This design was run with a modified .lib file in place of the original IHP SG13G2 PDK's. Gate delays, capacitances and power were changed (see the excerpt below), so these are not the results of the original IHP SG13G2. The PDK's .lef, .gds and wire RC files are unchanged.

[src/rtl/iter_shifter_pkg.sv]
// iter_shifter_pkg: shared types for the iterative shift unit.
// Mode and FSM state encodings plus an amount-width helper.
package iter_shifter_pkg;

  typedef enum logic [1:0] {
    MODE_SLL = 2'b00,
    MODE_SRL = 2'b01,
    MODE_SRA = 2'b10,
    MODE_ROR = 2'b11
  } mode_e;

  typedef enum logic [1:0] {
    S_IDLE  = 2'b00,
    S_SHIFT = 2'b01,
    S_DONE  = 2'b10
  } state_e;

  // Bits needed to hold values 0 .. n-1 (never less than one).
  function automatic int amt_w(input int n);
    return (n < 2) ? 1 : $clog2(n);
  endfunction

endpackage

[src/rtl/shifter_step.sv]
// shifter_step: combinational shift of one word by 0..SHIFTVAL places.
// Rotate is built only with ITER_SHIFTER_ROR_EN; else mode 11 acts as SRL.
module shifter_step
  import iter_shifter_pkg::*;
#(
  parameter int SIZE     = 32,
  parameter int SHIFTVAL = 2,
  localparam int KW      = amt_w(SHIFTVAL + 1)
) (
  input  logic [SIZE-1:0] data,
  input  logic [KW-1:0]   k,
  input  mode_e           mode,
  output logic [SIZE-1:0] res
);

  // Pick the constant-distance shift matching k; k == 0 passes through.
  always_comb begin
    res = data;
    for (int i = 1; i <= SHIFTVAL; i++) begin
      if (k == KW'(i)) begin
        unique case (mode)
          MODE_SLL: res = data << i;
          MODE_SRL: res = data >> i;
          MODE_SRA: res = SIZE'($signed(data) >>> i);
          MODE_ROR: begin
`ifdef ITER_SHIFTER_ROR_EN
            res = (data >> i) | (data << (SIZE - i));
`else
            res = data >> i;
`endif
          end
        endcase
      end
    end
  end

endmodule

[src/rtl/iter_shifter.sv]
// iter_shifter: valid/ready shift unit, up to SHIFTVAL places per clock.
// Optional rotate-right via ITER_SHIFTER_ROR_EN (mode 11 = SRL without it).
module iter_shifter
  import iter_shifter_pkg::*;
#(
  parameter int SIZE     = 32,
  parameter int SHIFTVAL = 2,
  localparam int AW      = amt_w(SIZE),
  localparam int KW      = amt_w(SHIFTVAL + 1)
) (
  input  logic            clk,
  input  logic            rst,
  input  logic            in_valid,
  output logic            in_ready,
  input  logic [SIZE-1:0] in_data,
  input  logic [AW-1:0]   in_amt,
  input  logic [1:0]      in_mode,
  output logic            out_valid,
  input  logic            out_ready,
  output logic [SIZE-1:0] out_data
);

  localparam logic [AW-1:0] SV_A = AW'(SHIFTVAL);

  state_e          state;
  mode_e           mode_q;
  logic [SIZE-1:0] data_q;
  logic [AW-1:0]   rem;
  logic [KW-1:0]   step_k;
  logic [SIZE-1:0] step_res;

  // Step size is min(SHIFTVAL, rem); when rem fits, it fits in KW bits.
  assign step_k = (rem > SV_A) ? KW'(SHIFTVAL) : rem[KW-1:0];

  shifter_step #(
    .SIZE     (SIZE),
    .SHIFTVAL (SHIFTVAL)
  ) u_step (
    .data (data_q),
    .k    (step_k),
    .mode (mode_q),
    .res  (step_res)
  );

  assign out_data = data_q;

  // Control FSM with registered handshake outputs.
  always_ff @(posedge clk or posedge rst) begin
    if (rst) begin
      state     <= S_IDLE;
      mode_q    <= MODE_SLL;
      data_q    <= '0;
      rem       <= '0;
      in_ready  <= 1'b0;
      out_valid <= 1'b0;
    end else begin
      unique case (state)
        S_IDLE: begin
          in_ready <= 1'b1;
          if (in_valid && in_ready) begin
            data_q   <= in_data;
            mode_q   <= mode_e'(in_mode);
            rem      <= in_amt;
            in_ready <= 1'b0;
            if (in_amt == '0) begin
              state     <= S_DONE;
              out_valid <= 1'b1;
            end else begin
              state <= S_SHIFT;
            end
          end
        end
        S_SHIFT: begin
          data_q <= step_res;
          rem    <= rem - AW'(step_k);
          if (rem <= SV_A) begin
            state     <= S_DONE;
            out_valid <= 1'b1;
          end
        end
        S_DONE: begin
          if (out_ready) begin
            state     <= S_IDLE;
            out_valid <= 1'b0;
            in_ready  <= 1'b1;
          end
        end
        default: begin
          state     <= S_IDLE;
          out_valid <= 1'b0;
          in_ready  <= 1'b0;
        end
      endcase
    end
  end

endmodule

[config.mk]
export PLATFORM = ihp-sg13g2
export DESIGN_NAME = iter_shifter
export DESIGN_NICKNAME = d
export VERILOG_FILES = /design/src/rtl/iter_shifter_pkg.sv /design/src/rtl/shifter_step.sv /design/src/rtl/iter_shifter.sv
export SDC_FILE = /design/constraint.sdc
export NUM_CORES = 1
export LEC_CHECK = 0
export BUFFER_PORTS_ARGS = -buffer_cell sg13g2_buf_2
export CORE_UTILIZATION = 45
export DETAILED_ROUTE_END_ITERATION = 6
export LIB_FILES = /design/modified/sg13g2_stdcell_typ_1p20V_25C.lib
export PLACE_DENSITY_LB_ADDON = 0.1
export SLEW_MARGIN = 10
export SYNTH_ARGS = -nofsm -noshare
export SYNTH_HDL_FRONTEND = slang
export SYNTH_SLANG_ARGS = --single-unit
[constraint.sdc]
create_clock -name clk -period 1.51 [get_ports clk]
set_input_delay 0.302 -clock clk [delete_from_list [all_inputs] [get_ports clk]]
set_output_delay 0.302 -clock clk [all_outputs]
set_load 0.02 [all_outputs]
[ihp-sg13g2_excerpts/config.mk]
# Excerpt of ihp-sg13g2/config.mk
# The design's config.mk overrides what is set with ?=.
export DONT_USE_CELLS += \
sg13g2_lgcp_1 \
sg13g2_sighold \
sg13g2_slgcp_1 \
sg13g2_dfrbp_2
export IO_PLACER_V ?= Metal2
export IO_PLACER_H ?= Metal3
export MIN_ROUTING_LAYER    ?= Metal2
export MAX_ROUTING_LAYER    ?= Metal5
[ihp-sg13g2_excerpts/tech.lef]
# Excerpt of ihp-sg13g2/lef/sg13g2_tech.lef
LAYER Metal2
  TYPE ROUTING ;
  DIRECTION VERTICAL ;
  PITCH 0.48 ;
  WIDTH 0.20 ;
END Metal2
LAYER Metal3
  TYPE ROUTING ;
  DIRECTION HORIZONTAL ;
  PITCH 0.42 ;
  WIDTH 0.20 ;
END Metal3
LAYER Metal4
  TYPE ROUTING ;
  DIRECTION VERTICAL ;
  PITCH 0.48 ;
  WIDTH 0.20 ;
END Metal4
LAYER Metal5
  TYPE ROUTING ;
  DIRECTION HORIZONTAL ;
  PITCH 0.42 ;
  WIDTH 0.20 ;
END Metal5
# Excerpt of ihp-sg13g2/lef/sg13g2_stdcell.lef
SITE CoreSite
  CLASS CORE ;
  SIZE 0.48 BY 3.78 ;
END CoreSite
[ihp-sg13g2_excerpts/setRC.tcl]
# Excerpt of ihp-sg13g2/setRC.tcl
# kohm/um and pF/um, for estimates until the routed wires are extracted.
set_layer_rc -layer Metal2 -resistance 2.53519E-03 -capacitance 1.69121E-04
set_layer_rc -layer Metal3 -resistance 1.54329E-03 -capacitance 1.82832E-04
set_layer_rc -layer Metal4 -resistance 6.31424E-04 -capacitance 1.66454E-04
set_layer_rc -layer Metal5 -resistance 6.84051E-04 -capacitance 8.57431E-05
set_wire_rc -signal -resistance 2.07259E-03 -capacitance 1.73072E-04
set_wire_rc -clock -resistance 2.48603E-03 -capacitance 1.44812E-04
[ihp-sg13g2_excerpts/modified/cells.lib]
/* modified .lib: these are not the original PDK's values */
/* Excerpt of the modified library that the flow read. Cells: for some kinds of gate, the type with
   the most total area after synthesis (run 1). It also covers part of the worst setup path after
   synthesis (run 1). Some of that path's arcs have their delay table, with only the index points
   near the path's slews and loads. Of an arc's conditions, only those that set its delay on the
   path are kept. The other tables are samples, cut to their first index points. Everything else is
   left out. */
/* /design/modified/sg13g2_stdcell_typ_1p20V_25C.lib (modified) */
library (sg13g2_stdcell_typ_1p20V_25C) {
  delay_model : table_lookup;
  capacitive_load_unit (1,pf);
  leakage_power_unit : "1pW";
  time_unit : "1ns";
  voltage_unit : "1V";
  nom_voltage : 1.2;
  power_lut_template (POWER_7x7ds1) {
    variable_1 : input_transition_time;
    variable_2 : total_output_net_capacitance;
  }
  lu_table_template (TIMING_DELAY_7x7ds1) {
    variable_1 : input_net_transition;
    variable_2 : total_output_net_capacitance;
  }
  power_lut_template (passive_POWER_7x1ds1) {
    variable_1 : input_transition_time;
  }
  cell (sg13g2_a21oi_1) {
    area : 9.072;
    cell_leakage_power : 121.346;
    pin (Y) {
      direction : "output";
      function : "!((A1*A2)+B1)";
      max_capacitance : 0.3;
    }
    pin (A1) {
      direction : "input";
      capacitance : 0.0044606;
    }
    pin (A2) {
      direction : "input";
      capacitance : 0.00451325;
    }
    pin (B1) {
      direction : "input";
      capacitance : 0.00425987;
    }
  }
  cell (sg13g2_a221oi_1) {
    area : 14.5152;
    pin (Y) {
      direction : "output";
      function : "!((A1*A2)+(B1*B2)+C1)";
      max_capacitance : 0.3;
      timing () {
        related_pin : "A2";
        timing_sense : negative_unate;
        timing_type : combinational;
        when : "(A1 * B1 * !B2 * !C1)";
        cell_rise (TIMING_DELAY_7x7ds1) {
          index_1 ("0.0966, 0.174");
          index_2 ("0.001, 0.0234");
          values ( \
            "0.0952883, 0.223874", \
            "0.108448, 0.238862" \
          );
        }
      }
    }
    pin (A1) {
      direction : "input";
      capacitance : 0.00439049;
    }
    pin (A2) {
      direction : "input";
      capacitance : 0.00444366;
    }
    pin (B1) {
      direction : "input";
      capacitance : 0.0043283;
    }
    pin (B2) {
      direction : "input";
      capacitance : 0.00447047;
    }
    pin (C1) {
      direction : "input";
      capacitance : 0.00422673;
    }
  }
  cell (sg13g2_and2_1) {
    area : 9.072;
    cell_leakage_power : 90.8226;
    pin (X) {
      direction : "output";
      function : "(A*B)";
      max_capacitance : 0.3;
      timing () {
        related_pin : "A";
        timing_sense : positive_unate;
        timing_type : combinational;
        cell_rise (TIMING_DELAY_7x7ds1) {
          index_1 ("0.0186, 0.0966, 0.174");
          index_2 ("0.001, 0.0234");
          values ( \
            "0.0437563, 0.0891541", \
            "0.0650016, 0.111042", \
            "0.0789433, 0.125529" \
          );
        }
      }
    }
    pin (A) {
      direction : "input";
      capacitance : 0.00355958;
    }
    pin (B) {
      direction : "input";
      capacitance : 0.00355057;
    }
  }
  cell (sg13g2_buf_4) {
    area : 14.5152;
    pin (X) {
      direction : "output";
      function : "A";
      max_capacitance : 1.2;
      timing () {
        related_pin : "A";
        timing_sense : positive_unate;
        timing_type : combinational;
        cell_rise (TIMING_DELAY_7x7ds1) {
          index_1 ("0.0186, 0.0966");
          index_2 ("0.001, 0.0936");
          values ( \
            "0.0609419, 0.125966", \
            "0.0968033, 0.162844" \
          );
        }
      }
    }
    pin (A) {
      direction : "input";
      capacitance : 0.0055162;
    }
  }
  cell (sg13g2_buf_8) {
    area : 23.5872;
    cell_leakage_power : 879.716;
    pin (X) {
      direction : "output";
      function : "A";
      max_capacitance : 2.4;
    }
    pin (A) {
      direction : "input";
      capacitance : 0.012763;
    }
  }
  cell (sg13g2_dfrbpq_1) {
    area : 48.9888;
    cell_leakage_power : 423.728;
    pin (Q) {
      direction : "output";
      function : "IQ";
      max_capacitance : 0.3;
      timing () {
        related_pin : "CLK";
        timing_sense : non_unate;
        timing_type : rising_edge;
        cell_rise (TIMING_DELAY_7x7ds1) {
          index_1 ("0.0186, 0.0966");
          index_2 ("0.001, 0.0234");
          values ( \
            "0.110982, 0.157305", \
            "0.137657, 0.184388" \
          );
        }
      }
    }
    pin (CLK) {
      direction : "input";
      capacitance : 0.00332362;
      internal_power () {
        rise_power (passive_POWER_7x1ds1) {
          index_1 ("0.0186, 0.0966");
          values ( \
            "0.00773276, 0.00746235" \
          );
        }
      }
    }
    pin (D) {
      direction : "input";
      capacitance : 0.00170354;
    }
    pin (RESET_B) {
      direction : "input";
      capacitance : 0.00610399;
    }
    ff (IQ,IQN) {
      clear : "RESET_B'";
      clocked_on : "CLK";
      next_state : "D";
    }
  }
  cell (sg13g2_inv_1) {
    area : 5.4432;
    cell_leakage_power : 62.3732;
    pin (Y) {
      direction : "output";
      function : "!(A)";
      max_capacitance : 0.3;
      timing () {
        related_pin : "A";
        timing_sense : negative_unate;
        timing_type : combinational;
        cell_rise (TIMING_DELAY_7x7ds1) {
          index_1 ("0.0186, 0.0966");
          index_2 ("0.001, 0.0234");
          values ( \
            "0.0205647, 0.0848969", \
            "0.0398334, 0.127379" \
          );
        }
      }
    }
    pin (A) {
      direction : "input";
      capacitance : 0.00289612;
    }
  }
  cell (sg13g2_mux4_1) {
    area : 38.1024;
    cell_leakage_power : 297.584;
    pin (X) {
      direction : "output";
      function : "(A0*(!S0*!S1))+(A1*(S0*!S1))+(A2*(!S0*S1))+(A3*(S0*S1))";
      max_capacitance : 0.3;
      timing () {
        related_pin : "A0";
        timing_sense : positive_unate;
        timing_type : combinational;
        cell_rise (TIMING_DELAY_7x7ds1) {
          index_1 ("0.0186, 0.0966, 0.174");
          index_2 ("0.001, 0.0234, 0.039");
          values ( \
            "0.125119, 0.197629, 0.238549", \
            "0.155106, 0.227739, 0.268675", \
            "0.180183, 0.253679, 0.294633" \
          );
        }
      }
      internal_power () {
        related_pin : "S1";
        rise_power (POWER_7x7ds1) {
          index_1 ("0.0186, 0.0966, 0.174");
          index_2 ("0.001, 0.0234, 0.039");
          values ( \
            "0.00461061, 0.00479612, 0.00482445", \
            "0.00479252, 0.00501721, 0.00503196", \
            "0.00496113, 0.00513107, 0.00517571" \
          );
        }
      }
    }
    pin (A0) {
      direction : "input";
      capacitance : 0.0027824;
    }
    pin (A1) {
      direction : "input";
      capacitance : 0.00275974;
    }
    pin (A2) {
      direction : "input";
      capacitance : 0.00278105;
    }
    pin (A3) {
      direction : "input";
      capacitance : 0.00284281;
    }
    pin (S0) {
      direction : "input";
      capacitance : 0.00824878;
    }
    pin (S1) {
      direction : "input";
      capacitance : 0.00501805;
    }
  }
  cell (sg13g2_nand2_1) {
    area : 7.2576;
    pin (Y) {
      direction : "output";
      function : "!(A*B)";
      max_capacitance : 0.3;
      timing () {
        related_pin : "A";
        timing_sense : negative_unate;
        timing_type : combinational;
        cell_fall (TIMING_DELAY_7x7ds1) {
          index_1 ("0.0186, 0.0966, 0.174");
          index_2 ("0.0234, 0.039");
          values ( \
            "0.0868994, 0.131518", \
            "0.115919, 0.161124", \
            "0.140839, 0.189133" \
          );
        }
      }
    }
    pin (A) {
      direction : "input";
      capacitance : 0.00300137;
    }
    pin (B) {
      direction : "input";
      capacitance : 0.00309724;
    }
  }
  cell (sg13g2_nand2b_1) {
    area : 9.072;
    cell_leakage_power : 91.3188;
    pin (Y) {
      direction : "output";
      function : "!(!A_N*B)";
      max_capacitance : 0.3;
    }
    pin (A_N) {
      direction : "input";
      capacitance : 0.00233187;
    }
    pin (B) {
      direction : "input";
      capacitance : 0.00314638;
    }
  }
  cell (sg13g2_nor2_1) {
    area : 7.2576;
    cell_leakage_power : 60.5342;
    pin (Y) {
      direction : "output";
      function : "!(A+B)";
      max_capacitance : 0.3;
      timing () {
        related_pin : "A";
        timing_sense : negative_unate;
        timing_type : combinational;
        cell_rise (TIMING_DELAY_7x7ds1) {
          index_1 ("0.0186, 0.0966, 0.174");
          index_2 ("0.001, 0.0234, 0.039");
          values ( \
            "0.0268467, 0.110667, 0.168125", \
            "0.0419908, 0.130586, 0.188237", \
            "0.0502195, 0.147965, 0.206353" \
          );
        }
      }
    }
    pin (A) {
      direction : "input";
      capacitance : 0.00419614;
    }
    pin (B) {
      direction : "input";
      capacitance : 0.0040283;
    }
  }
  cell (sg13g2_o21ai_1) {
    area : 9.072;
    cell_leakage_power : 148.169;
    pin (Y) {
      direction : "output";
      function : "!((A1+A2)*B1)";
      max_capacitance : 0.3;
      timing () {
        related_pin : "A2";
        timing_sense : negative_unate;
        timing_type : combinational;
        cell_rise (TIMING_DELAY_7x7ds1) {
          index_1 ("0.0186, 0.0966, 0.174");
          index_2 ("0.001, 0.0234");
          values ( \
            "0.0701806, 0.259637", \
            "0.105477, 0.30239", \
            "0.13025, 0.344154" \
          );
        }
      }
      timing () {
        related_pin : "B1";
        timing_sense : negative_unate;
        timing_type : combinational;
        when : "(!A1 * A2)";
        cell_fall (TIMING_DELAY_7x7ds1) {
          index_1 ("0.0186, 0.0966");
          index_2 ("0.001, 0.0234");
          values ( \
            "0.036639, 0.150505", \
            "0.0615824, 0.197886" \
          );
        }
      }
      internal_power () {
        related_pin : "B1";
        rise_power (POWER_7x7ds1) {
          index_1 ("0.0186, 0.0966");
          index_2 ("0.001, 0.0234");
          values ( \
            "0.00122556, 0.00159721", \
            "0.00111457, 0.0014264" \
          );
        }
      }
    }
    pin (A1) {
      direction : "input";
      capacitance : 0.00482132;
    }
    pin (A2) {
      direction : "input";
      capacitance : 0.00477706;
    }
    pin (B1) {
      direction : "input";
      capacitance : 0.00458977;
    }
  }
  cell (sg13g2_or4_1) {
    area : 14.5152;
    cell_leakage_power : 104.252;
    pin (X) {
      direction : "output";
      function : "(A+B+C+D)";
      max_capacitance : 0.3;
      timing () {
        related_pin : "A";
        timing_sense : positive_unate;
        timing_type : combinational;
        cell_rise (TIMING_DELAY_7x7ds1) {
          index_1 ("0.0186, 0.0966");
          index_2 ("0.001, 0.0234");
          values ( \
            "0.0425565, 0.0864303", \
            "0.0696969, 0.113474" \
          );
        }
      }
    }
    pin (A) {
      direction : "input";
      capacitance : 0.00331245;
    }
    pin (B) {
      direction : "input";
      capacitance : 0.00319635;
    }
    pin (C) {
      direction : "input";
      capacitance : 0.00315442;
    }
    pin (D) {
      direction : "input";
      capacitance : 0.00304933;
    }
  }
}
# results with the modified .lib
======== Word-level counts from Yosys, hierarchy flattened ========
Cells that the tools add are included.
cells by class
  magnitude comparators ................... 2
  $add $sub $neg .......................... 1
  bitwise gates (word level) .............. 1
  reduce and logical (&&, ||, !) cells .... 13
  equality and inequality tests ........... 14
  mux-type cells .......................... 22
operators with widths
  kind                  number
  $pmux W32 S3          2
  $mux W32              3
  $pmux W32 S2          1
  $mux W2               5
  $pmux W5 S2           1
  $eq A2 B2 Y1 const B  4
  $ne A2 B2 Y1 const B  4
  $eq A2 B1 Y1 const B  3
  $mux W1               6
  $ne A3 B3 Y1 const B  2
  $pmux W1 S3           2
  $pmux W2 S3           1
  $reduce_and A2 Y1     3
  $reduce_and A3 Y1     2
  $gt A5 B2 Y1 const B  1
  $le A5 B2 Y1 const B  1
  $logic_not A5 Y1      1
  $mux W5               1
  $reduce_and A5 Y1     1
  $sub A5 B2 Y5         1
  $logic_not A2 Y1      2
  $reduce_and A4 Y1     1
  $ne A3 B1 Y1 const B  1
  $reduce_bool A2 Y1    1
  other kinds (3)       3
storage, ports and cells
  input bits .............................. 43
  logic and storage cells ................. 60
  output and inout bits ................... 34
  flip-flop bits (word level) ............. 43

======== Logic depth before layout (Yosys ltp) ========
Gate-level depths: netlist (run 1).
  depth after elaboration ................. 6
  depth in mapped cells ................... 6
  depth with buffers taken out ............ 4

======== Hierarchy ========
From an unflattened synthesis (run 1), not the netlist that was laid out.
unflattened totals
  cell total of the unflattened synthesis .. 456
  area, all modules ....................... 7351.8 sq um
by module, submodules not included
  module        times used  cells each  sequential area each (sq um)  area each (sq um)
  iter_shifter  1           252         2106.5                        4296.4
  shifter_step  1           204         0.0                           3055.4

======== Least setup slack after synthesis (run 1) ========
OpenSTA, ideal clock, no wires.
  kind .................................... in2reg
  from .................................... in in_valid
  to ...................................... reg data_q[20] (netlist: out_data[20])
  stages on the path ...................... 6
  buffers on the path ..................... 2
  arrival ................................. 910 ps
  setup time .............................. 94 ps
  slack ................................... 506 ps
  data required time ...................... 1416 ps
  cell sequence ........................... nand2_1 > a221oi_1 > buf_4 > buf_4 > o21ai_1 > o21ai_1
on the way
  word-level cells in the longest chain between the ends .. 3
RTL lines
  item                         RTL line            text
  from (decl)                  iter_shifter.sv:13  input logic in_valid,
  $logic_and A1 B1 Y1          iter_shifter.sv:60  if (in_valid && in_ready) begin
  $ne A2 B2 Y1 (no line)       n/a
  $reduce_and A3 Y1 (no line)  n/a
  to (signal assigned)         iter_shifter.sv:61  data_q <= in_data;
  to (signal assigned)         iter_shifter.sv:74  data_q <= step_res;
  to (decl)                    iter_shifter.sv:27  logic [SIZE-1:0] data_q;
No other way between the ends.
A chain may end at the register's enable or synchronous reset.

======== Worst setup path in the final report (run 1) ========
  from .................................... reg in_ready
  to ...................................... reg data_q[1] (netlist: out_data[1])
on the way
  word-level cells in the longest chain between the ends .. 3
RTL lines
  item                         RTL line            text
  from (decl)                  iter_shifter.sv:14  output logic in_ready,
  from (signal assigned)       iter_shifter.sv:54  in_ready <= 1'b0;
  from (signal assigned)       iter_shifter.sv:59  in_ready <= 1'b1;
  from (signal assigned)       iter_shifter.sv:64  in_ready <= 1'b0;
  $logic_and A1 B1 Y1          iter_shifter.sv:60
  $ne A2 B2 Y1 (no line)       n/a
  $reduce_and A3 Y1 (no line)  n/a
No other way between the ends.

======== The excerpt's cells in the synthesized netlist (run 1) ========
cells by type
  library cell      number  area of all instances (sq um)
  dfrbpq_1          43      2106.5
  mux4_1            28      1066.9
  o21ai_1           72      653.2
  nand2b_1          32      290.3
  nor2_1            39      283.0
  buf_8             10      235.9
  a21oi_1           11      99.8
  buf_4             5       72.6
  a221oi_1          4       58.1
  inv_1             8       43.5
  nand2_1           5       36.3
  and2_1            2       18.1
  or4_1             1       14.5
  other types (13)  37      409.8
  all cells         297     5388.5

======== Slew, load and delay along the worst setup path after synthesis (run 1) ========
OpenSTA, ideal clock, no wires.
launch
  kind .................................... in2reg
  arrival at the input port ............... 0.3020 ns
arc by arc
  library cell  timing arc  edge in and out  input transition (ns)  fanout  load capacitance (pF)  arc delay (ns)
  nand2_1       A to Y      rise to fall     0.0000                 6       0.0251                 0.0849
  a221oi_1      A2 to Y     fall to rise     0.1082                 1       0.0058                 0.1246
  buf_4         A to X      rise to rise     0.0912                 8       0.0543                 0.1323
  buf_4         A to X      rise to rise     0.0613                 10      0.0401                 0.1083
  o21ai_1       B1 to Y     rise to fall     0.0494                 1       0.0045                 0.0657
  o21ai_1       A2 to Y     fall to rise     0.0536                 1       0.0017                 0.0920
at the end point
  arrival ................................. 0.9098 ns
  data required time ...................... 1.4161 ns
  slack ................................... 0.5063 ns

# results with the modified .lib
==> reports/results.txt, run 1 <==
Skew-Pair Late Insertion Delay -> 0.22 ns
Post-layout min period -> 1.23 ns
Fin crit share -> 81.2%
Post-Route Skew -> 0.00638 ns
Count of final setup violators -> 0
Tot GR Track Use -> 7.55%
Finished Layout Cells -> 408
Vias in the first global route -> 2693
Simple-gate portion of the synthesized area -> 14.7%
Die area -> 20900 um2
Cts hold-fix bufs -> 0
Sw power -> 3.06 mW
Post-synthesis compound-gate area fraction -> 16.9%
Largest family of logic cells by synthesized area -> multiplexers
Largest net degree at the start of global routing -> 9
Top post-synthesis cells by area -> dfrbpq_1, mux4_1, o21ai_1
# DRC -> 0
Largest buffer count on any clock path -> 2
Initial DRT Pass Iterations -> 4
Slew headroom -> 89.6%
Pwr Density -> 984 nW/um2
TritonCTS buffer count -> 9
Tap Count -> 0
P_int -> 3.10 mW
Port bufs -> 76
Total congestion overflow -> 0
Io pins -> 77
Cell taking the most area after synthesis -> dfrbpq_1
Post-synthesis mux area share -> 21.5%
Hpwl dp -> 9020 um
Die W -> 144 um
PostCTS Resize Cnt -> 0
P&R area growth vs syn -> 16.1%
CTS tree -> done
Setup crit end kind -> register
Max-slew violations -> 0
Post-synthesis xor/xnor area fraction -> 0%
Syn_nets -> 340
First-pass GRT wire length -> 18000 um
Critical Path AT -> 1.35 ns
Clock root buffer -> buf_4
Sequential area share after synthesis -> 39.1%
Dpl cells -> 394
Max-Cap Viols -> 0
Layout Nets -> 448
Diode count -> 0
Min-Delay Path Class -> register to register
Clk slew on worst S/H paths -> 0.05 ns
Leakage -> 262 nW
Sequential group share of total power -> 37.0%
Share of cells above drive strength 1 -> 24.0%
Library cells used by synthesis -> 26
Final Cell Area -> 6260 um2
WS Path Type -> register to register
Status -> finished clean
Synth Warn # -> 1
DRT antenna net count -> 0
Multi-input gate area -> 2860 um2
Register bit total from synthesis -> 43
Placed cell area -> 6090 um2
RSZ-0062 raised after global routing -> no
Initial drt markers -> 195
Post-synthesis area per instance -> 18.1 um2
Final Hold Fails -> 0
Crit Path Max Fanout -> 8
Initial antenna violation count -> 0
Max-fanout violation count -> 0
Worst Setup Start Kind -> register
Core area -> 11500 um2
Clock sink count -> 43
Syn Inst Count -> 297
Die Y-Extent -> 144 um
Mapped cell area -> 5390 um2
Setup bufs post-CTS -> 0
Total detailed-routing wirelength -> 11700 um
Final Core Density -> 54.2%
Tightest Pin Transition -> 0.261 ns
Flip-flop and latch area -> 2110 um2
Post-synth top area share -> 39.1%
Fillers -> 664
Vias -> 2625
Initial Util -> 46.7%
Clock share of power -> 7.5%
Std cell rows -> 28
Routability cong. -> 0.506
Primary FF master, synth -> dfrbpq_1
Data required, critical path -> 1.63 ns
Leading cell type in the layout, fill and taps excluded -> buf_2
Worst VDD drop -> 0.0101 V
Combinational power share -> 55.5%
Setup TNS -> 0 ns
Most frequent cells in the layout -> buf_2, o21ai_1, dfrbpq_1
Post-DR wirelength/cell -> 28.6 um
H-Tree Depth -> 3
Average vias per placed instance -> 6.43
Switching share of power -> 49.7%
Achievable Freq -> 815 MHz
critical path, cell delays in order, from the launching register on:
cell	delay, ns
dfrbpq_1	0.17
nand2_1	0.13
a221oi_1	0.21
buf_1	0.14
buf_1	0.09
buf_1	0.17
o21ai_1	0.11
o21ai_1	0.11
Yosys cell counts (all sizes together), types with 2 or more instances:
cell type and count:
o21ai 72, dfrbpq 43, nor2 40, nand2b 32
mux4 28, buf 24, a21oi 11, a22oi 8
inv 8, mux2 5, nand2 5, nor2b 5
a221oi 4, nor4 3, and2 2, nor3 2
per-layer routing:
layer   vias up  share of wire [%]  global-route usage [%]  wire length [um]
Metal5        -                  0                       0                 0
Metal2     1197                 54                    19.2              6260
Metal1     1369                  -                       -                 -
Metal3       59                 44                    11.8              5080
Metal4        0                2.7                   0.110               319
registers in the layout (all words and copies together) (netlist names):
name	flops
mode_q	2
rem	5
out_valid	1
state	2
in_ready	1
out_data	32
worst paths after layout:
kind,startpoint,end,slack (ns),depth (start not counted)
max,in_ready$_DFFE_PP0P_,out_data[1]$_DFFE_PP0P_,0.28,7
min,out_valid$_DFFE_PP0P_,out_valid$_DFFE_PP0P_,0.22,2
max reg2reg,in_ready$_DFFE_PP0P_,out_data[1]$_DFFE_PP0P_,0.28,7
min reg2reg,out_valid$_DFFE_PP0P_,out_valid$_DFFE_PP0P_,0.22,2
max in group asynchronous,rst,out_data[4]$_DFFE_PP0P_,0.75,4
min in group asynchronous,rst,out_data[18]$_DFFE_PP0P_,0.38,2
per-stage QoR:
step                      power (mW)  setup WS, ns  hold slack (ns)
after global placement          5.64         0.208            0.207
after detailed placement        5.69         0.116            0.211
final                           6.16         0.283            0.218
after floorplan                 4.88         0.206            0.233
after CTS                       6.18         0.285            0.222
after global routing            6.63         0.186            0.224
final cells by class:
| class | instances | area share (%) |
|---|---|---|
| Inverter | 8 | 0.696 |
| Sequential cell | 43 | 33.7 |
| Timing Repair Buffer | 121 | 17.3 |
| Multi-Input combinational cell | 222 | 45.7 |
| Clock buffer | 14 | 2.67 |
power by group through the flow:
stage / combinational (mW) / clock (mW) / sequential, mW
after floorplan: 2.56 / 0 / 2.33
after global placement: 3.35 / 0 / 2.28
after detailed placement: 3.40 / 0 / 2.29
after CTS: 3.42 / 0.483 / 2.28
after global routing: 3.73 / 0.525 / 2.37
final: 3.42 / 0.463 / 2.28
cells by family (layout without fill, tap and decap cells):
| logic type | count (synthesis) | in the layout |
|---|---|---|
| multiplexers | 33 | 33 |
| AND/OR/NAND/NOR | 93 | 93 |
| AO/OA/AOI/OAI | 96 | 96 |
| buffers and inverters | 32 | 143 |
| flip-flops | 43 | 43 |
No activity file was read; power rests on OpenSTA's default activity.
==> run 2: changes to the inputs <==
==> constraint.sdc (replaced) <==
create_clock -name clk -period 1 [get_ports clk]
set_input_delay 0.2 -clock clk [delete_from_list [all_inputs] [get_ports clk]]
set_output_delay 0.2 -clock clk [all_outputs]
set_load 0.02 [all_outputs]
# results with the modified .lib
==> run 2 against run 1 <==
Compared with the run above:
- count of clock-buffer cells in the layout did not move
- worst setup slack worse by 0.25 ns
- final cell count grew 3.2%
- total power increased by 58%
- first-iteration DRC count is the same
- wire length is 2.2% higher
- sequential share of layout area down 1.4 points
- register-to-register slack lost 0.25 ns
- critical endpoint is now out_data[7]$_DFFE_PP0P_
- largest power group unchanged
==> reports/results.txt, run 2 (synthesized netlist as in run 1, its figures left out) <==
Core area -> 11500 um2
Share of cells above drive strength 1 -> 28.5%
Tightest Pin Transition -> 0.174 ns
Post-layout min period -> 0.971 ns
DRT antenna net count -> 0
Pwr Density -> 1480 nW/um2
Worst Setup Start Kind -> register
Die W -> 144 um
# DRC -> 0
Final Power -> 9.72 mW
Worst VDD drop -> 0.0193 V
P&R area growth vs syn -> 21.5%
Post-Route Skew -> 0.00736 ns
Hpwl dp -> 9160 um
Diode count -> 0
Critical Path AT -> 1.10 ns
Status -> finished clean
R2R Setup Slk -> 0.03 ns
Std cell rows -> 28
Clock root buffer -> buf_4
TritonCTS buffer count -> 9
Port bufs -> 76
Max-Cap Viols -> 0
Tot GR Track Use -> 7.75%
Placed cell area -> 6290 um2
Largest net degree at the start of global routing -> 9
Post-DR wirelength/cell -> 28.3 um
Final Cell Area -> 6550 um2
Die Y-Extent -> 144 um
Total detailed-routing wirelength -> 11900 um
Fin crit share -> 97.1%
Clock sink count -> 43
Initial Util -> 46.7%
Largest buffer count on any clock path -> 2
Layout Nets -> 461
WS Path Type -> register to register
Setup TNS -> 0 ns
Routability cong. -> 0.503
Initial DRT Pass Iterations -> 4
Skew-Pair Late Insertion Delay -> 0.22 ns
CTS tree -> done
Most frequent cells in the layout -> buf_2, o21ai_1, dfrbpq_1
Cts hold-fix bufs -> 0
Count of final setup violators -> 0
Min-Delay Path Class -> input port to register
Max-fanout violation count -> 0
Max reg flops -> 32
Slew headroom -> 93.0%
Average vias per placed instance -> 6.35
Leading cell type in the layout, fill and taps excluded -> buf_2
Final Hold Fails -> 0
Tap Count -> 0
Total congestion overflow -> 0
Io pins -> 77
Vias -> 2675
Achievable Freq -> 1030 MHz
Vias in the first global route -> 2712
Setup crit end kind -> register
RSZ-0062 raised after global routing -> yes
Max-slew violations -> 0
Leakage -> 260 nW
Initial drt markers -> 195
Initial antenna violation count -> 0
H-Tree Depth -> 3
Crit Path Max Fanout -> 8
Die area -> 20900 um2
Data required, critical path -> 1.13 ns
First-pass GRT wire length -> 18600 um
Clk slew on worst S/H paths -> 0.04 ns
## run 2: worst paths after layout
kind | from | to | cells after the start
min in group asynchronous | rst | out_data[17]$_DFFE_PP0P_ | 2
worst min register to register | out_valid$_DFFE_PP0P_ | out_valid$_DFFE_PP0P_ | 2
worst max-delay path | rem[1]$_DFFE_PP0P_ | out_data[7]$_DFFE_PP0P_ | 8
worst max register to register | rem[1]$_DFFE_PP0P_ | out_data[7]$_DFFE_PP0P_ | 8
max in group asynchronous | rst | rem[1]$_DFFE_PP0P_ | 4
worst min-delay path | in_mode[1] | mode_q[1]$_DFFE_PP0P_ | 2
## run 2: power by group
part	total (mW)	switching, mW	internal [mW]
Combinational	5.64	3.45	2.19
Sequential	3.38	0.836	2.54
Clock	0.698	0.484	0.214
## run 2: routing by layer
| metal | GRT usage [%] | vias up | share of wire [%] | wire (um) |
|---|---|---|---|---|
| Metal1 | - | 1396 | - | - |
| Metal2 | 19.7 | 1221 | 54 | 6460 |
| Metal3 | 12.2 | 58 | 44 | 5260 |
| Metal4 | 0 | 0 | 1.7 | 202 |
| Metal5 | 0 | - | 0 | 0 |
## run 2: area by class of cell
type                       count  area [um2]
sequential                    43        2110
clock buffer                  14         167
multi-input combinational    222        2860
fill                         643        4980
inverter                       8        45.4
timing repair buffer         134        1370
## run 2: repair_timing
| item | 4_1_cts | 5_1_grt |
|---|---|---|
| setup endpoints to repair | 0 | 24 |
| setup buffers | 0 | 5 |
| gates resized for setup | 0 | 9 |
| endpoints found under the hold margin | 0 | 0 |
## run 2: worst max-delay path: stages (launching register included)
cell and delay [ns]:
dfrbpq_2 0.14, nor4_2 0.13, buf_4 0.13, a221oi_1 0.07, buf_2 0.10, buf_8 0.08, buf_8 0.07, o21ai_1 0.06
o21ai_1 0.11
## run 2: through the flow
step / hold slack (ns) / setup slack, ns / utilization, % / std cells
floorplan: 0.233 / 0.0444 / - / 297
CTS: 0.128 / 0.0151 / 56.0 / 416
detailed placement: 0.209 / -0.0187 / 54.6 / 402
finish: 0.138 / 0.0288 / 56.8 / 421
global placement: 0.205 / 0.0269 / 54.6 / 402
global route: 0.118 / -0.0425 / 56.8 / 421
==> run 3: changes to the inputs <==
--- a/config.mk
+++ b/config.mk
@@ -5,6 +5,7 @@
 export SDC_FILE = /design/constraint.sdc
 export NUM_CORES = 1
 export LEC_CHECK = 0
+export ABC_AREA = 1
 export BUFFER_PORTS_ARGS = -buffer_cell sg13g2_buf_2
 export CORE_UTILIZATION = 45
 export DETAILED_ROUTE_END_ITERATION = 6
# results with the modified .lib
==> run 3 against run 2 <==
Compared with the run above:
- non-clock buffer count rose by 3
- synthesized cell count rose by 66%
- cell area rose by 4.6%
- count of clock-buffer cells in the layout did not move
- combinational power fell by 6.0%
- worst setup slack improved by 0.057 ns
- sequential share of layout area fell by 1.5 points
==> reports/results.txt, run 3 <==
Status -> finished clean
CTS tree -> done
Largest buffer count on any clock path -> 2
Slew headroom -> 92.2%
Achievable Freq -> 1090 MHz
Metal4 WL -> 451 um
Worst Setup Start Kind -> register
Pwr Density -> 1330 nW/um2
Leading cell type in the layout, fill and taps excluded -> nand2_1
Syn Inst Count -> 493
RR Startpoint -> state[0]$_DFFE_PP0P_
Vias -> 3515
Tot GR Track Use -> 8.49%
Max-Cap Viols -> 0
Share of cells above drive strength 1 -> 18.3%
Syn_nets -> 536
Tightest Pin Transition -> 0.196 ns
Placed cell area -> 6690 um2
Clk slew on worst S/H paths -> 0.04 ns
Post-Route Skew -> 0.00596 ns
Max-fanout violation count -> 0
Critical path cell sequence -> inv_4 -> nor2_2 -> nand2_1 -> nor2_2 -> buf_4 -> buf_2 -> nor3_1 -> a21oi_1
Simple-gate portion of the synthesized area -> 47.9%
Layout Nets -> 651
Commonest cells post-synth -> nand2_1, nor2_1, nand3_1
Cts hold-fix bufs -> 0
Top post-synthesis cells by area -> dfrbpq_1, nand2_1, nor2_1
TritonCTS buffer count -> 9
Std cell rows -> 29
Worst VDD drop -> 0.0380 V
Total congestion overflow -> 0
Final Cell Area -> 6850 um2
H-Tree Depth -> 3
Hpwl dp -> 10800 um
Data required, critical path -> 1.14 ns
Flip-flop and latch area -> 2110 um2
CP startpoint -> state[0]$_DFFE_PP0P_
Diode count -> 0
WS Path Type -> register to register
Initial drt markers -> 201
Min-Delay Path Class -> input port to register
Post-synthesis area per instance -> 11.9 um2
Critical Path AT -> 1.05 ns
Cell taking the most area after synthesis -> dfrbpq_1
PostCTS Resize Cnt -> 0
Multi-input gate area -> 3170 um2
Max reg flops -> 32
Die area -> 22200 um2
Worst hold path startpoint -> in_amt[4]
Tap Count -> 0
First-pass GRT wire length -> 21800 um
Post-synthesis compound-gate area fraction -> 6.34%
Primary FF master, synth -> dfrbpq_1
Clock root buffer -> buf_4
Total detailed-routing wirelength -> 13400 um
Setup bufs post-CTS -> 0
Critical Path Max Stage Delay -> 0.15 ns
Fillers -> 766
Count leader, synth -> nand2_1
Port bufs -> 76
Library cells used by synthesis -> 20
Buffers & Inverters on Critical Path -> 3
Post-DR wirelength/cell -> 21.9 um
P&R area growth vs syn -> 17.3%
Initial Util -> 47.0%
Count of final setup violators -> 0
Largest family of logic cells by synthesized area -> simple AND/OR/NAND/NOR gates
Min setup slack post-route -> 0.0856 ns
Post-synthesis xor/xnor area fraction -> 0%
Io pins -> 77
Synth Warn # -> 1
Initial antenna violation count -> 0
Wl on Metal2 -> 7030 um
Core area -> 12400 um2
Final Hold Fails -> 0
Setup crit end kind -> register
Average vias per placed instance -> 5.75
Max-slew violations -> 0
Clock sink count -> 43
Post-synthesis mux area share -> 0%
Post-synth top area share -> 36.1%
Die W -> 149 um
Pre-CTS WS -> 0.0556 ns
Skew-Pair Late Insertion Delay -> 0.22 ns
RSZ-0062 raised after global routing -> no
Fin crit share -> 91.4%
Vias in the first global route -> 3580
Largest net degree at the start of global routing -> 9
Routability cong. -> 0.493
Post-layout min period -> 0.914 ns
Slowest-stage cell, CP -> dfrbpq_1
Most frequent cells in the layout -> nand2_1, nor2_1, buf_2
Setup TNS -> 0 ns
DRT antenna net count -> 0
Register bit total from synthesis -> 43
Die Y-Extent -> 149 um
Sequential area share after synthesis -> 36.1%
Initial DRT Pass Iterations -> 4
# DRC -> 0
Crit Path Max Fanout -> 8
Most Frequent Cell on Critical Path -> nor2_2
Metal3 WL post-DR -> 5890 um
Leakage -> 267 nW
Mapped cell area -> 5840 um2
Cell family with most CP delay -> simple AND/OR/NAND/NOR gates
==> run 3: cell types whose count changed after synthesis, moves of 24 or more <==
cell | before | now
mux4_1 | 28 | 0
nor3_1 | 2 | 33
nand3_1 | 1 | 71
a21oi_1 | 11 | 37
nor2_1 | 39 | 96
nand2_1 | 5 | 102
nor2b_1 | 5 | 32
o21ai_1 | 72 | 1
nand2b_1 | 32 | 8
==> run 3: final timing paths <==
kind,endpoint,slack [ns],cells after the start
worst max-delay path,out_data[7]$_DFFE_PP0P_,0.09,8
worst min-delay path,rem[4]$_DFFE_PP0P_,0.11,3
worst max register to register,out_data[7]$_DFFE_PP0P_,0.09,8
worst min register to register,out_valid$_DFFE_PP0P_,0.21,2
max in group asynchronous,out_data[11]$_DFFE_PP0P_,0.52,4
min in group asynchronous,mode_q[0]$_DFFE_PP0P_,0.25,2
==> run 3: report_power, final <==
part	switching, mW	total (mW)	internal (mW)
clock network	0.493	0.707	0.214
registers	0.567	3.08	2.51
logic	3.88	5.30	1.42
total	4.94	9.09	4.14
==> run 3: worst register-to-register path, stage by stage, from the launching register on <==
cell and delay [ns]:
dfrbpq_1 0.15, inv_4 0.04, nor2_2 0.13, nand2_1 0.08, nor2_2 0.08, buf_4 0.13
buf_2 0.13, nor3_1 0.04, a21oi_1 0.06
==> run 3: cells by family after synthesis <==
group | after synthesis
DFF | 43
buffers and inverters | 63
and+or+nand+nor | 347
AOI/OAI and AO/OA | 40
==> run 3: metal layers <==
layer   part of all wire [%]  global-route usage (%)
Metal5                     0                       0
Metal4                   3.4                  0.0623
Metal3                    44                    13.1
Metal2                    53                    21.8
==> run 3: layout make-up <==
cell class | count | area share [%]
clock buffer | 14 | 2.44
sequential | 43 | 30.7
timing repair buffer | 137 | 17.9
inverter | 30 | 2.67
multi-input combinational | 387 | 46.3
==> run 3: stage by stage <==
step	hold WS, ns	cells	utilization, %	power, mW
6_report	0.114	611	55.2	9.09
5_1_grt	0.0997	611	55.2	10.0
2_1_floorplan	0.195	493	-	6.84
4_1_cts	0.103	611	55.2	9.13
3_5_place_dp	0.200	597	53.8	8.39
3_3_place_gp	0.194	597	53.8	8.29
